<file path="src/rtl/nts_bram_pkg.sv">
// Shared constants and state encoding for the NTS block RAM write stage.
package nts_bram_pkg;

  localparam int BLOCK_WIDTH = 128;
  localparam int WORD_WIDTH  = 64;
  localparam int GAP_CYCLES  = 1;

  typedef enum logic [2:0] {
    ST_IDLE     = 3'd0,
    ST_FILL_HI  = 3'd1,
    ST_FILL_LO  = 3'd2,
    ST_WRITE    = 3'd3,
    ST_WAIT_ACK = 3'd4,
    ST_GAP      = 3'd5,
    ST_DONE     = 3'd6,
    ST_ERROR    = 3'd7
  } state_t;

endpackage

</file>
<file path="src/rtl/bram_block_loader.sv">
// Packs 64-bit word pairs into 128-bit blocks and writes them to consecutive RAM
// addresses through a cs/we/ack handshake, flagging address overflow.
module bram_block_loader
  import nts_bram_pkg::*;
#(
  parameter int ADDR_WIDTH = 4
) (
  input  logic                   clk,
  input  logic                   areset,
  input  logic                   start,
  input  logic [ADDR_WIDTH-1:0]  base_addr,
  input  logic                   in_valid,
  output logic                   in_ready,
  input  logic [WORD_WIDTH-1:0]  in_data,
  input  logic                   in_last,
  output logic                   busy,
  output logic                   done,
  output logic                   error,
  output logic [ADDR_WIDTH:0]    blocks_written,
  output logic                   mem_cs,
  output logic                   mem_we,
  input  logic                   mem_ack,
  output logic [ADDR_WIDTH-1:0]  mem_addr,
  output logic [BLOCK_WIDTH-1:0] mem_block_wr
);

  localparam logic [ADDR_WIDTH-1:0] ADDR_TOP  = {ADDR_WIDTH{1'b1}};
  localparam logic [ADDR_WIDTH-1:0] ADDR_ONE  = ADDR_WIDTH'(1);
  localparam logic [ADDR_WIDTH:0]   COUNT_ONE = (ADDR_WIDTH + 1)'(1);
  localparam logic [1:0]            GAP_LAST  = 2'(GAP_CYCLES - 1);

  state_t                 state_r, state_s;
  logic [ADDR_WIDTH-1:0]  addr_r, addr_s;
  logic [BLOCK_WIDTH-1:0] block_r, block_s;
  logic [ADDR_WIDTH:0]    count_r, count_s;
  logic [1:0]             gap_r, gap_s;
  logic                   last_r, last_s;
  logic                   wrap_r, wrap_s;
  logic                   busy_r, busy_s;
  logic                   done_r, done_s;
  logic                   error_r, error_s;
  logic                   cs_r, cs_s;
  logic                   we_r;

  // Next-state and next-output decode
  always_comb begin
    state_s = state_r;
    addr_s  = addr_r;
    block_s = block_r;
    count_s = count_r;
    gap_s   = gap_r;
    last_s  = last_r;
    wrap_s  = wrap_r;
    busy_s  = busy_r;
    done_s  = 1'b0;
    error_s = error_r;
    cs_s    = cs_r;
    case (state_r)
      ST_IDLE: begin
        if (start) begin
          addr_s  = base_addr;
          count_s = '0;
          error_s = 1'b0;
          wrap_s  = 1'b0;
          last_s  = 1'b0;
          busy_s  = 1'b1;
          state_s = ST_FILL_HI;
        end else begin
          state_s = ST_IDLE;
        end
      end
      ST_FILL_HI: begin
        if (in_valid) begin
          block_s = {in_data, {WORD_WIDTH{1'b0}}};
          if (in_last) begin
            last_s  = 1'b1;
            cs_s    = ~wrap_r;
            state_s = ST_WRITE;
          end else begin
            state_s = ST_FILL_LO;
          end
        end else begin
          state_s = ST_FILL_HI;
        end
      end
      ST_FILL_LO: begin
        if (in_valid) begin
          block_s[WORD_WIDTH-1:0] = in_data;
          last_s  = in_last;
          cs_s    = ~wrap_r;
          state_s = ST_WRITE;
        end else begin
          state_s = ST_FILL_LO;
        end
      end
      ST_WRITE: begin
        // A wrap recorded by the previous ack means there is no address left for this block
        if (wrap_r) begin
          cs_s    = 1'b0;
          error_s = 1'b1;
          busy_s  = 1'b0;
          state_s = ST_ERROR;
        end else begin
          state_s = ST_WAIT_ACK;
        end
      end
      ST_WAIT_ACK: begin
        if (mem_ack) begin
          cs_s    = 1'b0;
          count_s = count_r + COUNT_ONE;
          addr_s  = addr_r + ADDR_ONE;
          wrap_s  = (addr_r == ADDR_TOP) ? 1'b1 : wrap_r;
          gap_s   = 2'd0;
          state_s = ST_GAP;
        end else begin
          state_s = ST_WAIT_ACK;
        end
      end
      ST_GAP: begin
        if (gap_r != GAP_LAST) begin
          gap_s   = gap_r + 2'd1;
          state_s = ST_GAP;
        end else if (last_r) begin
          done_s  = 1'b1;
          busy_s  = 1'b0;
          state_s = ST_DONE;
        end else begin
          state_s = ST_FILL_HI;
        end
      end
      ST_DONE: begin
        state_s = ST_IDLE;
      end
      ST_ERROR: begin
        state_s = ST_IDLE;
      end
      default: begin
        cs_s    = 1'b0;
        busy_s  = 1'b0;
        state_s = ST_IDLE;
      end
    endcase
  end

  // State, datapath and output registers
  always_ff @(posedge clk or posedge areset) begin
    if (areset) begin
      state_r <= ST_IDLE;
      addr_r  <= '0;
      block_r <= '0;
      count_r <= '0;
      gap_r   <= 2'd0;
      last_r  <= 1'b0;
      wrap_r  <= 1'b0;
      busy_r  <= 1'b0;
      done_r  <= 1'b0;
      error_r <= 1'b0;
      cs_r    <= 1'b0;
      we_r    <= 1'b0;
    end else begin
      state_r <= state_s;
      addr_r  <= addr_s;
      block_r <= block_s;
      count_r <= count_s;
      gap_r   <= gap_s;
      last_r  <= last_s;
      wrap_r  <= wrap_s;
      busy_r  <= busy_s;
      done_r  <= done_s;
      error_r <= error_s;
      cs_r    <= cs_s;
      we_r    <= cs_s;
    end
  end

  assign in_ready       = (state_r == ST_FILL_HI) || (state_r == ST_FILL_LO);
  assign busy           = busy_r;
  assign done           = done_r;
  assign error          = error_r;
  assign blocks_written = count_r;
  assign mem_cs         = cs_r;
  assign mem_we         = we_r;
  assign mem_addr       = addr_r;
  assign mem_block_wr   = block_r;

endmodule

</file>
<file path="config.mk">
export PLATFORM = asap7
export DESIGN_NAME = bram_block_loader
export DESIGN_NICKNAME = d
export VERILOG_FILES = /design/src/rtl/nts_bram_pkg.sv /design/src/rtl/bram_block_loader.sv
export SDC_FILE = /design/constraint.sdc
export NUM_CORES = 1
export LEC_CHECK = 0
export BUFFER_PORTS_ARGS = -buffer_cell BUFx2_ASAP7_75t_R
export CAP_MARGIN = 20
export CELL_PAD_IN_SITES_DETAIL_PLACEMENT = 1
export CELL_PAD_IN_SITES_GLOBAL_PLACEMENT = 1
export CORE_ASPECT_RATIO = 0.7
export CORE_MARGIN = 1.5
export CORE_UTILIZATION = 40
export CORNER = TC
export DETAILED_ROUTE_END_ITERATION = 8
export PLACE_DENSITY = 0.85
export SYNTH_ARGS = -nofsm -noshare
export SYNTH_HDL_FRONTEND = slang
export SYNTH_SLANG_ARGS = --single-unit
</file>
<file path="constraint.sdc">
# times in ps, capacitances in fF
create_clock -name clk -period 580 [get_ports clk]
set_clock_uncertainty 5 [all_clocks]
set_input_delay 29 -clock clk [delete_from_list [all_inputs] [get_ports clk]]
set_output_delay 29 -clock clk [all_outputs]
set_load 5 [all_outputs]
</file>
# Word level (Yosys, flattened, before mapping)
# Cells that the tools add are included.
# classes
n_reduce_logical,20
add_sub_neg,3
mux,44
n_eq_ne,18
bitwise_logic,1
# ops
operator,n
2-to-1 mux 64 bit,2
one-hot mux 64 bit (2 select lines),1
2-to-1 mux 1 bit,22
one-hot mux 3 bit (7 select lines),1
!= test 2 bit (second input constant),10
== test 3 bit (second input constant),4
AND reduction 3 bit,4
2-to-1 mux 5 bit,2
one-hot mux 5 bit (2 select lines),1
AND reduction 5 bit,2
nonzero test 2 bit,5
2-to-1 mux 3 bit,3
2-to-1 mux 4 bit,2
one-hot mux 4 bit (2 select lines),1
== test 3 x 2 -> 1 bit (second input constant),2
2-to-1 mux 2 bit,3
one-hot mux 1 bit (3 select lines),2
AND reduction 6 bit,1
nonzero test 3 bit,2
adder 5 x 1 -> 5 bit (second input constant),1
adder 4 x 1 -> 4 bit (second input constant),1
== test 4 bit (second input constant),1
one-hot mux 1 bit (2 select lines),2
one-hot mux 1 bit (4 select lines),1
10 further kinds,10
# word_totals
regBits,148
word_cells,98
in_bits,74

# Longest topological paths before layout
# Gate-level depths: netlist of the first run.
# logic_depth
ltp_word,4
mapped_depth,7

# Worst setup path after synthesis of the first run
# No wires, ideal clock.
# synth_timing
path_type,register to register
from,register state_r[0]
to,"register count_r[1], in the netlist blocks_written[1]"
path_buffers,1
setup_slack_ps,321.1
t_arrival_ps,234.0
stages_incl_launch_ff,7
required_time_ps,555.2
path_cell_list,DFFASRHQNx1 > INVx2 > OR4x1 > BUFx3 > NAND2x1 > AO21x1 > AND3x2
# synth_via
elab_chain_cells,3
word_cells_on_any_way,7
cone_classes,eq/ne (3); mux (1); reduce/logical (3)
# synth_lines
element,line,text
"start, declared",bram_block_loader.sv:32,"state_t state_r, state_s;"
"start signal, assigned",bram_block_loader.sv:161,state_r <= state_s;
== test 3 bit / zero test 3 bit (equally long branches),bram_block_loader.sv:58,case (state_r)
!= test 2 bit (no line) / nonzero test 2 bit (equally long branches),n/a,
AND reduction 3 bit (no line),n/a,
"end signal, assigned",bram_block_loader.sv:164,count_r <= count_s;
"end, declared",bram_block_loader.sv:35,"logic [ADDR_WIDTH:0] count_r, count_s;"
# Several ways; a longest one is shown, not always the timed one.
# A chain may end at the register's enable or synchronous reset.

# Worst setup path after layout of the first run
# layout_timing
from,register state_r[0]
to,"register block_r[21], in the netlist mem_block_wr[21]"
# layout_via
elab_chain_cells,3
word_cells_on_any_way,7
cone_classes,eq/ne (4); mux (1); reduce/logical (2)
# layout_lines
element,line,text
== test 3 x 2 -> 1 bit / == test 3 x 1 -> 1 bit (equally long branches),bram_block_loader.sv:58,
!= test 2 bit (no line) / nonzero test 2 bit (equally long branches),n/a,
AND reduction 3 bit (no line),n/a,
"end signal, assigned",bram_block_loader.sv:163,block_r <= block_s;
"end, declared",bram_block_loader.sv:34,"logic [BLOCK_WIDTH-1:0] block_r, block_s;"
# Several ways; a longest one is shown, not always the timed one.

==> results of run 1 <==
-- kinds of logic after synthesis --
| group | count (synthesis) | synth area share [%] |
|---|---|---|
| AND/OR/NAND/NOR | 111 | 10.4 |
| other | 1 | 0.0454 |
| AO/OA/AOI/OAI | 170 | 21.1 |
| buffers and inverters | 186 | 9.84 |
| flip-flops | 148 | 58.3 |
| XOR/XNOR | 2 | 0.333 |
-- power by group through the flow --
stage,clock network [mW],registers (mW),logic [mW]
detailed placement,0,0.532,0.764
global route,0.310,0.539,0.886
global placement,0,0.530,0.757
CTS,0.298,0.527,0.832
finish,0.298,0.533,0.855
floorplan,0,0.517,0.600
-- sequential cells by signal, summed over array words and instances, names as in the netlist --
register and cells:
blocks_written 5, busy 1, done 1, error 1, gap_r 2, last_r 1, mem_addr 4, mem_block_wr 128
mem_we 1, state_r 3, wrap_r 1
-- worst register-to-register path: cells and delay by family (launching register included) --
family | cells | stage delay, ps
flip-flops | 1 | 104
buffers and inverters | 2 | 60
AO/OA/AOI/OAI | 2 | 107
AND/OR/NAND/NOR | 2 | 137
-- worst min-delay path by stage --
stage	start	end	slack [ps]	cells after the start
after global routing	base_addr[0]	mem_addr[0]	2	4
after CTS	areset	mem_block_wr[42]	-29	2
after detailed placement	in_data[29]	mem_block_wr[29]	49	2
after global placement	in_data[63]	mem_block_wr[63]	49	2
final	start	error	7	5
after floorplan	in_data[0]	mem_block_wr[0]	30	1
-- through the flow --
step	instance area, µm²	std cells
after global placement	119	1046
final	144	1349
after global routing	144	1349
after detailed placement	119	1046
after CTS	140	1293
after floorplan	103	765
-- layout make-up --
cell class	instances	area, µm²
Tap cell	94	2.74
Sequential cell	148	56.1
Tie cell	148	6.47
Clock buffer	26	4.99
Multi-Input combinational cell	283	30.7
Timing Repair Buffer	493	36.1
Fill cell	1824	90.8
Clock inverter	5	0.394
Inverter	152	6.74
-- cell usage after synthesis --
library cell,number
AND2x4,2
AND3x1,8
AO22x2,60
OR2x2,2
BUFx2,17
AND2x2,6
AO22x1,7
OAI21x1,4
AOI221x1,1
BUFx3,16
TIEHIx1,1
AND5x1,1
OAI22x1,2
OA21x2,68
NAND2x2,1
DFFASRHQNx1,148
NOR2x1,3
XNOR2x2,2
OR3x1,11
OA211x2,5
INVx2,3
AO21x1,19
BUFx6f,1
OR4x2,1
AOI22x1,1
NAND2x1,68
INVx1,149
AND4x1,3
OR4x1,4
AND3x2,1
AOI21x1,3
-- metal layers --
layer,share of wire (%),wire [µm],vias to the layer above,global-route usage (%)
M1,-,-,3065,-
M2,33,1040,4692,21.8
M3,51,1610,672,20.5
M4,13,420,142,4.79
M5,3.4,107,2,2.67
M6,0,0,0,0
M7,0,0,-,0
-- timing repair --
item	CTS	global route
setup endpoints to repair	0	0
hold buffers	216	56
gates resized for setup	0	0
hold endpoints to repair	208	120
-- cells in the final DEF (no fill, tap or decap), drive strengths merged --
master,netlist,routed
AND2,8,8
AND3,9,9
AND4,3,3
AND5,1,1
AO21,19,19
AO22,67,67
AOI21,3,3
AOI22,1,1
AOI221,1,1
BUF,34,519
DFFASRHQN,148,148
INV,152,157
NAND2,69,69
NOR2,3,3
OA21,68,68
OA211,5,5
OAI21,4,4
OAI22,2,2
OR2,2,2
OR3,11,11
OR4,5,5
TIEHI,1,148
XNOR2,2,2
==> impl_results.md, run 1 <==
* Run status: finished, final reports clean
* TritonCTS clock tree: done
* Overflow left after global routing at 0
* Total setup buffers inserted after CTS at 0
* Number of remaining DRC errors at 0
* Number of optimization iterations in the first detailed-route pass at 4
* Tightest Pin Transition at 249 ps
* Setup repair after global routing missed its margin: no
* Critical Path Start: state_r[0]
* Worst slack at placement at 175 ps
* Hold violation total from the final report at 0
* Overall power after layout at 1.69 mW
* Crit path buffers/inverters at 2
* Number of global-route vias before repair at 7908
* Clock latency on the worst-skew pair at around 84 ps
* Yosys cell types at 31
* Count of nets after finishing at roughly 1300
* Net switching power at 0.696 mW
* Min Hold Slack at 6.64 ps
* Capturing point of the worst reg2reg path: mem_block_wr[21]
* Number of synthesized register bits at 148
* Floorplan die width at 21.5 µm
* Detailed router's first-iteration violation count at 190
* Post-synthesis sequential area ratio at roughly three fifths
* Sum of negative setup slack at 0 ps
* Area share of the leading cell type in the synthesized netlist at 58.3%
* Logic depth of the worst register-to-register path at 6
* Clock root buffer: BUFx4
* Clock-pin transition on the worst setup and hold timing paths at 15 ps
* Crit-path max cell delay at 104 ps
* FF-to-FF Start: state_r[0]
* Top cells by area, synth: DFFASRHQNx1 58%, AO22x2 9.1%, OA21x2 7.2%
* Pin count of the biggest net entering global routing at 81
* Setup slack of the most critical reg-to-reg path at 148 ps
* Relative slew slack at 22.2%
* Clock Tree Buf Depth at 2
* MaxCap Viol Count at 0
* Power density over the cells at roughly 12000 nW/µm²
* Crit path to: mem_block_wr[21]
* Worst path required time at 640 ps
* Synthesized area at between 90 and 100 µm²
* Global routing usage summed across all routing layers at a little over 10%
* Per-cell routed wire length at 2.36 µm
* Largest area contributor in the synthesized netlist: DFFASRHQNx1
* Number of nets with antenna violations after routing at 0
* Switching portion of total power at 41.3%
* Crit Path Max Fanout at 64
* First-pass GRT wire length at roughly 4400 µm
* Port-buffer cells at roughly 220
* Post-synthesis cell count at 618
* Internal at between 0.9 and 1 mW
* Category of the critical setup timing path: reg2reg
* Sequential share of power at 31.6%
* Share of post-route cells with drive strength above 1 at 53.9%
* I/O pins at 217
* Number of warning messages in the yosys log at 1
* Worst path arrival time at 492 ps
* Initial standard-cell utilization of the core at 41.0%
* Diodes inserted at 0
* Number of buffers inserted during clock tree synthesis at 17
* Dominant delay contributor by cell family on the critical path: simple AND/OR/NAND/NOR gates
* Post-detailed-routing wire length at 3180 µm
* Category of the worst setup path capture point: register
* H-tree level count at 4
* Die area at 344 µm²
* Worst hold-check path type: in2reg
* Count of pins over their slew limit at 0
* Die Y at 16.0 µm
* Max stage delay cell, worst path: DFFASRHQNx1
* Relative area change from synthesis to final layout at 49.8%
* Crit path depth at 6
* Final Util at 61.4%
* Setup ws final at 148 ps
* Cell-by-cell trace of the critical path: INVx2 > AND2x2 > OA21x2 > NAND2x2 > AO22x2 > BUFx2
* Relative contribution of the clock network to total power at ~18%
* Startpoint kind of the worst setup timing path: register
* Comb pwr share at 50.7%
* Core Area at 235 µm²
* Avg Vias per Cell at approximately 6.4
* Final weighted congestion in routability-driven placement at ~0.57
* Routed via count at roughly 8600
* Peak clock frequency supported by timing at 2.32 GHz
* Count of endpoints failing setup in the final report at 0
* IR drop worst, VDD at 2.91 mV
* Syn Area/Cell at around 0.16 µm²
* Crit share post-route at 74.5%
* Sink count of the clock tree at 148
* Half-perimeter wire length after placement at 1750 µm
* Final period demand of the worst path at ~430 ps
* Leakage power of the design at 106 nW
* # rows at 47
(Power assumes the default switching activity.)
==> inputs of run 2 (changes only) <==
Clock period 580 ps to 400 ps, I/O delays scaled along.
==> run 2 against run 1 <==
Net effect:
- the run now ends with hold timing unresolved
- critical path depth is 1 higher
- total power is 48% higher
- count of clock-buffer cells in the layout is 2 higher
- routed wire length is 13% higher
- cell count is 1.3% higher
- worst setup slack worse by 100 ps
- clock power is 43% higher
- first-iteration DRC count is 13% lower
- flip-flop and latch count stayed put
- combinational power is 52% higher
- largest power group unchanged
==> impl_results.md, run 2 (synthesized netlist as in run 1, its figures left out) <==
* Setup repair after global routing missed its margin: no (unchanged)
* Violations in the final reports: hold timing
* Power density over the cells at 17100 nW/µm² (was 11700 nW/µm²)
* Leakage power of the design at 109 nW (was 106 nW)
* Share of post-route cells with drive strength above 1 at 54.5% (was 53.9%)
* Final period demand of the worst path at 354 ps (was 432 ps)
* Worst path arrival time at 413 ps (was 492 ps)
* IR drop worst, VDD at 4.17 mV (was 2.91 mV)
* Internal at 1.46 mW (was 0.989 mW)
* Die Y at 16.0 µm (unchanged)
* Tightest Pin Transition at 180 ps (was 249 ps)
* TritonCTS clock tree: done (unchanged)
* Count of nets after finishing at 1336 (was 1317)
* Crit-path max cell delay at 85 ps (was 104 ps)
* I/O pins at 217 (unchanged)
* Final Util at 62.2% (was 61.4%)
* Diodes inserted at 0 (unchanged)
* Flip-flop count of the largest register after layout at 128 (unchanged)
* Count of endpoints failing setup in the final report at 0 (unchanged)
* Relative contribution of the clock network to total power at 17.1% (was 17.7%)
* Sink count of the clock tree at 148 (unchanged)
* Overflow left after global routing at 0 (unchanged)
* Floorplan die width at 21.5 µm (unchanged)
* Setup slack of the most critical reg-to-reg path at 46 ps (was 148 ps)
* Clock root buffer: BUFx4 (unchanged)
* Category of the worst setup path capture point: register (unchanged)
* Initial standard-cell utilization of the core at 41.0% (unchanged)
* Wire length the detailed router placed on M2 at 1180 µm (was 1040 µm)
* Post-detailed-routing wire length at 3590 µm (was 3180 µm)
* MaxCap Viol Count at 0 (unchanged)
* Run status: finished, violations left (was finished, final reports clean)
* Number of buffers inserted during clock tree synthesis at 17 (unchanged)
* Core Area at 235 µm² (unchanged)
* Crit share post-route at 88.5% (was 74.5%)
* Pin count of the biggest net entering global routing at 71 (was 81)
* Relative area change from synthesis to final layout at 51.7% (was 49.8%)
* First-pass GRT wire length at 4690 µm (was 4410 µm)
* DR WL M4 at 458 µm (was 420 µm)
* Number of nets with antenna violations after routing at 0 (unchanged)
* Port-buffer cells at 216 (unchanged)
* Max stage delay cell, worst path: DFFASRHQNx1 (unchanged)
* M3 layer wire length in the routed design at 1820 µm (was 1610 µm)
* Cell-by-cell trace of the critical path: BUFx3 > AND2x4 > OA21x2 > NAND2x2 > BUFx6f > AO22x1 > BUFx2 (was INVx2 > AND2x2 > OA21x2 > NAND2x2 > AO22x2 > BUFx2)
* Crit Path Max Fanout at 27 (was 64)
* Worst hold-check path type: in2async (was in2reg)
* Overall power after layout at 2.49 mW (was 1.69 mW)
* Die area at 344 µm² (unchanged)
* Min Hold Slack at -0.288 ps (was 6.64 ps)
* Routed via count at 9115 (was 8573)
* Comb pwr share at 52.0% (was 50.7%)
* Final weighted congestion in routability-driven placement at 0.566 (about the same)
* Sum of negative setup slack at 0 ps (unchanged)
* Per-cell routed wire length at 2.63 µm (was 2.36 µm)
* Startpoint kind of the worst setup timing path: register (unchanged)
* Detailed router's first-iteration violation count at 166 (was 190)
* Number of optimization iterations in the first detailed-route pass at 4 (unchanged)
* H-tree level count at 4 (unchanged)
* Hold violation total from the final report at 1 (was 0)
* Peak clock frequency supported by timing at 2.83 GHz (was 2.32 GHz)
* Count of pins over their slew limit at 0 (unchanged)
* # rows at 47 (unchanged)
* Leading cell type in the layout, fill and taps excluded: BUFx2 (unchanged)
* Avg Vias per Cell at 6.67 (was 6.36)
* Switching portion of total power at 41.6% (was 41.3%)
* Category of the critical setup timing path: reg2reg (unchanged)
* Clock-pin transition on the worst setup and hold timing paths at 15 ps (about the same)
* Half-perimeter wire length after placement at 1880 µm (was 1750 µm)
* Clock Tree Buf Depth at 2 (unchanged)
* Net switching power at 1.04 mW (was 0.696 mW)
* Relative slew slack at 43.7% (was 22.2%)
* Commonest cells after routing, fill and taps aside: 494 x BUFx2, 148 x INVx1, 148 x DFFASRHQNx1, 148 x TIEHIx1 (was 489 x BUFx2, 148 x INVx1, 148 x DFFASRHQNx1, 148 x TIEHIx1)
* Sequential share of power at 30.9% (was 31.6%)
* Worst path required time at 459 ps (was 640 ps)
* Number of global-route vias before repair at 8178 (was 7908)
* Clock latency on the worst-skew pair at 85 ps (was 84 ps)
* Global routing usage summed across all routing layers at 10.8% (was 10.2%)
* Number of remaining DRC errors at 0 (unchanged)
* Total setup buffers inserted after CTS at 0 (unchanged)
## run 2: cell count changes in the layout (fill, tap and decap cells not counted)
| cell | delta |
|---|---|
| BUFx3 | +9 |
| BUFx6f | +7 |
| BUFx2 | +5 |
| INVx3 | -4 |
| BUFx10 | -1 |
| BUFx8 | +1 |
| INVx4 | +1 |
| INVx5 | -1 |
## run 2: critical path: cells and delay by family, from the launching register on
family,cells,cell delay (ps)
buf+inv,3,101
simple gates,2,69
flops,1,85
compound gates,2,62
## run 2: final timing paths
path                            startpoint                end  depth (start not counted)
min in group clk                     start              error                          5
worst min-delay path                areset   mem_block_wr[11]                          4
worst max register to register  state_r[0]   mem_block_wr[18]                          7
worst max-delay path            state_r[0]   mem_block_wr[18]                          7
max in group asynchronous           areset  mem_block_wr[117]                          5
worst min register to register       error              error                          1
## run 2: routing by layer
layer  track usage (%)  share of wire [%]  vias up
M7                   0                  0        -
M6                   0                  0        0
M5                2.99                3.8        0
M4                4.61                 13      148
M3                22.4                 51      821
M2                23.0                 33     5045
M1                   -                  -     3101
## run 2: final cells by class
| class | instances | area, µm² |
|---|---|---|
| Fill cell | 1812 | 89.0 |
| Sequential cell | 148 | 56.1 |
| Timing Repair Buffer | 512 | 38.2 |
| Multi-Input combinational cell | 283 | 30.7 |
| Inverter | 152 | 6.74 |
| Tie cell | 148 | 6.47 |
| Clock buffer | 28 | 5.10 |
| Tap cell | 94 | 2.74 |
| Clock inverter | 1 | 0.0875 |
## run 2: what timing repair did
action / in CTS / in global routing
hold endpoints to repair: 208 / 128
resized for setup: 0 / 0
hold buffers: 219 / 56
## run 2: power by group through the flow
stage	Combinational (mW)	Clock [mW]	Sequential [mW]
6_report	1.30	0.426	0.770
5_1_grt	1.34	0.441	0.778
4_1_cts	1.25	0.420	0.757
3_5_place_dp	1.15	0	0.763
3_3_place_gp	1.13	0	0.760
2_1_floorplan	0.870	0	0.748
## run 2: per-stage QoR
step | setup WS [ps] | std cells | area [µm²]
final | 46.2 | 1366 | 146
after global routing | 41.1 | 1366 | 146
after CTS | 56.5 | 1310 | 142
after detailed placement | 77.0 | 1062 | 121
after global placement | 79.5 | 1062 | 121
after floorplan | 141 | 765 | 103
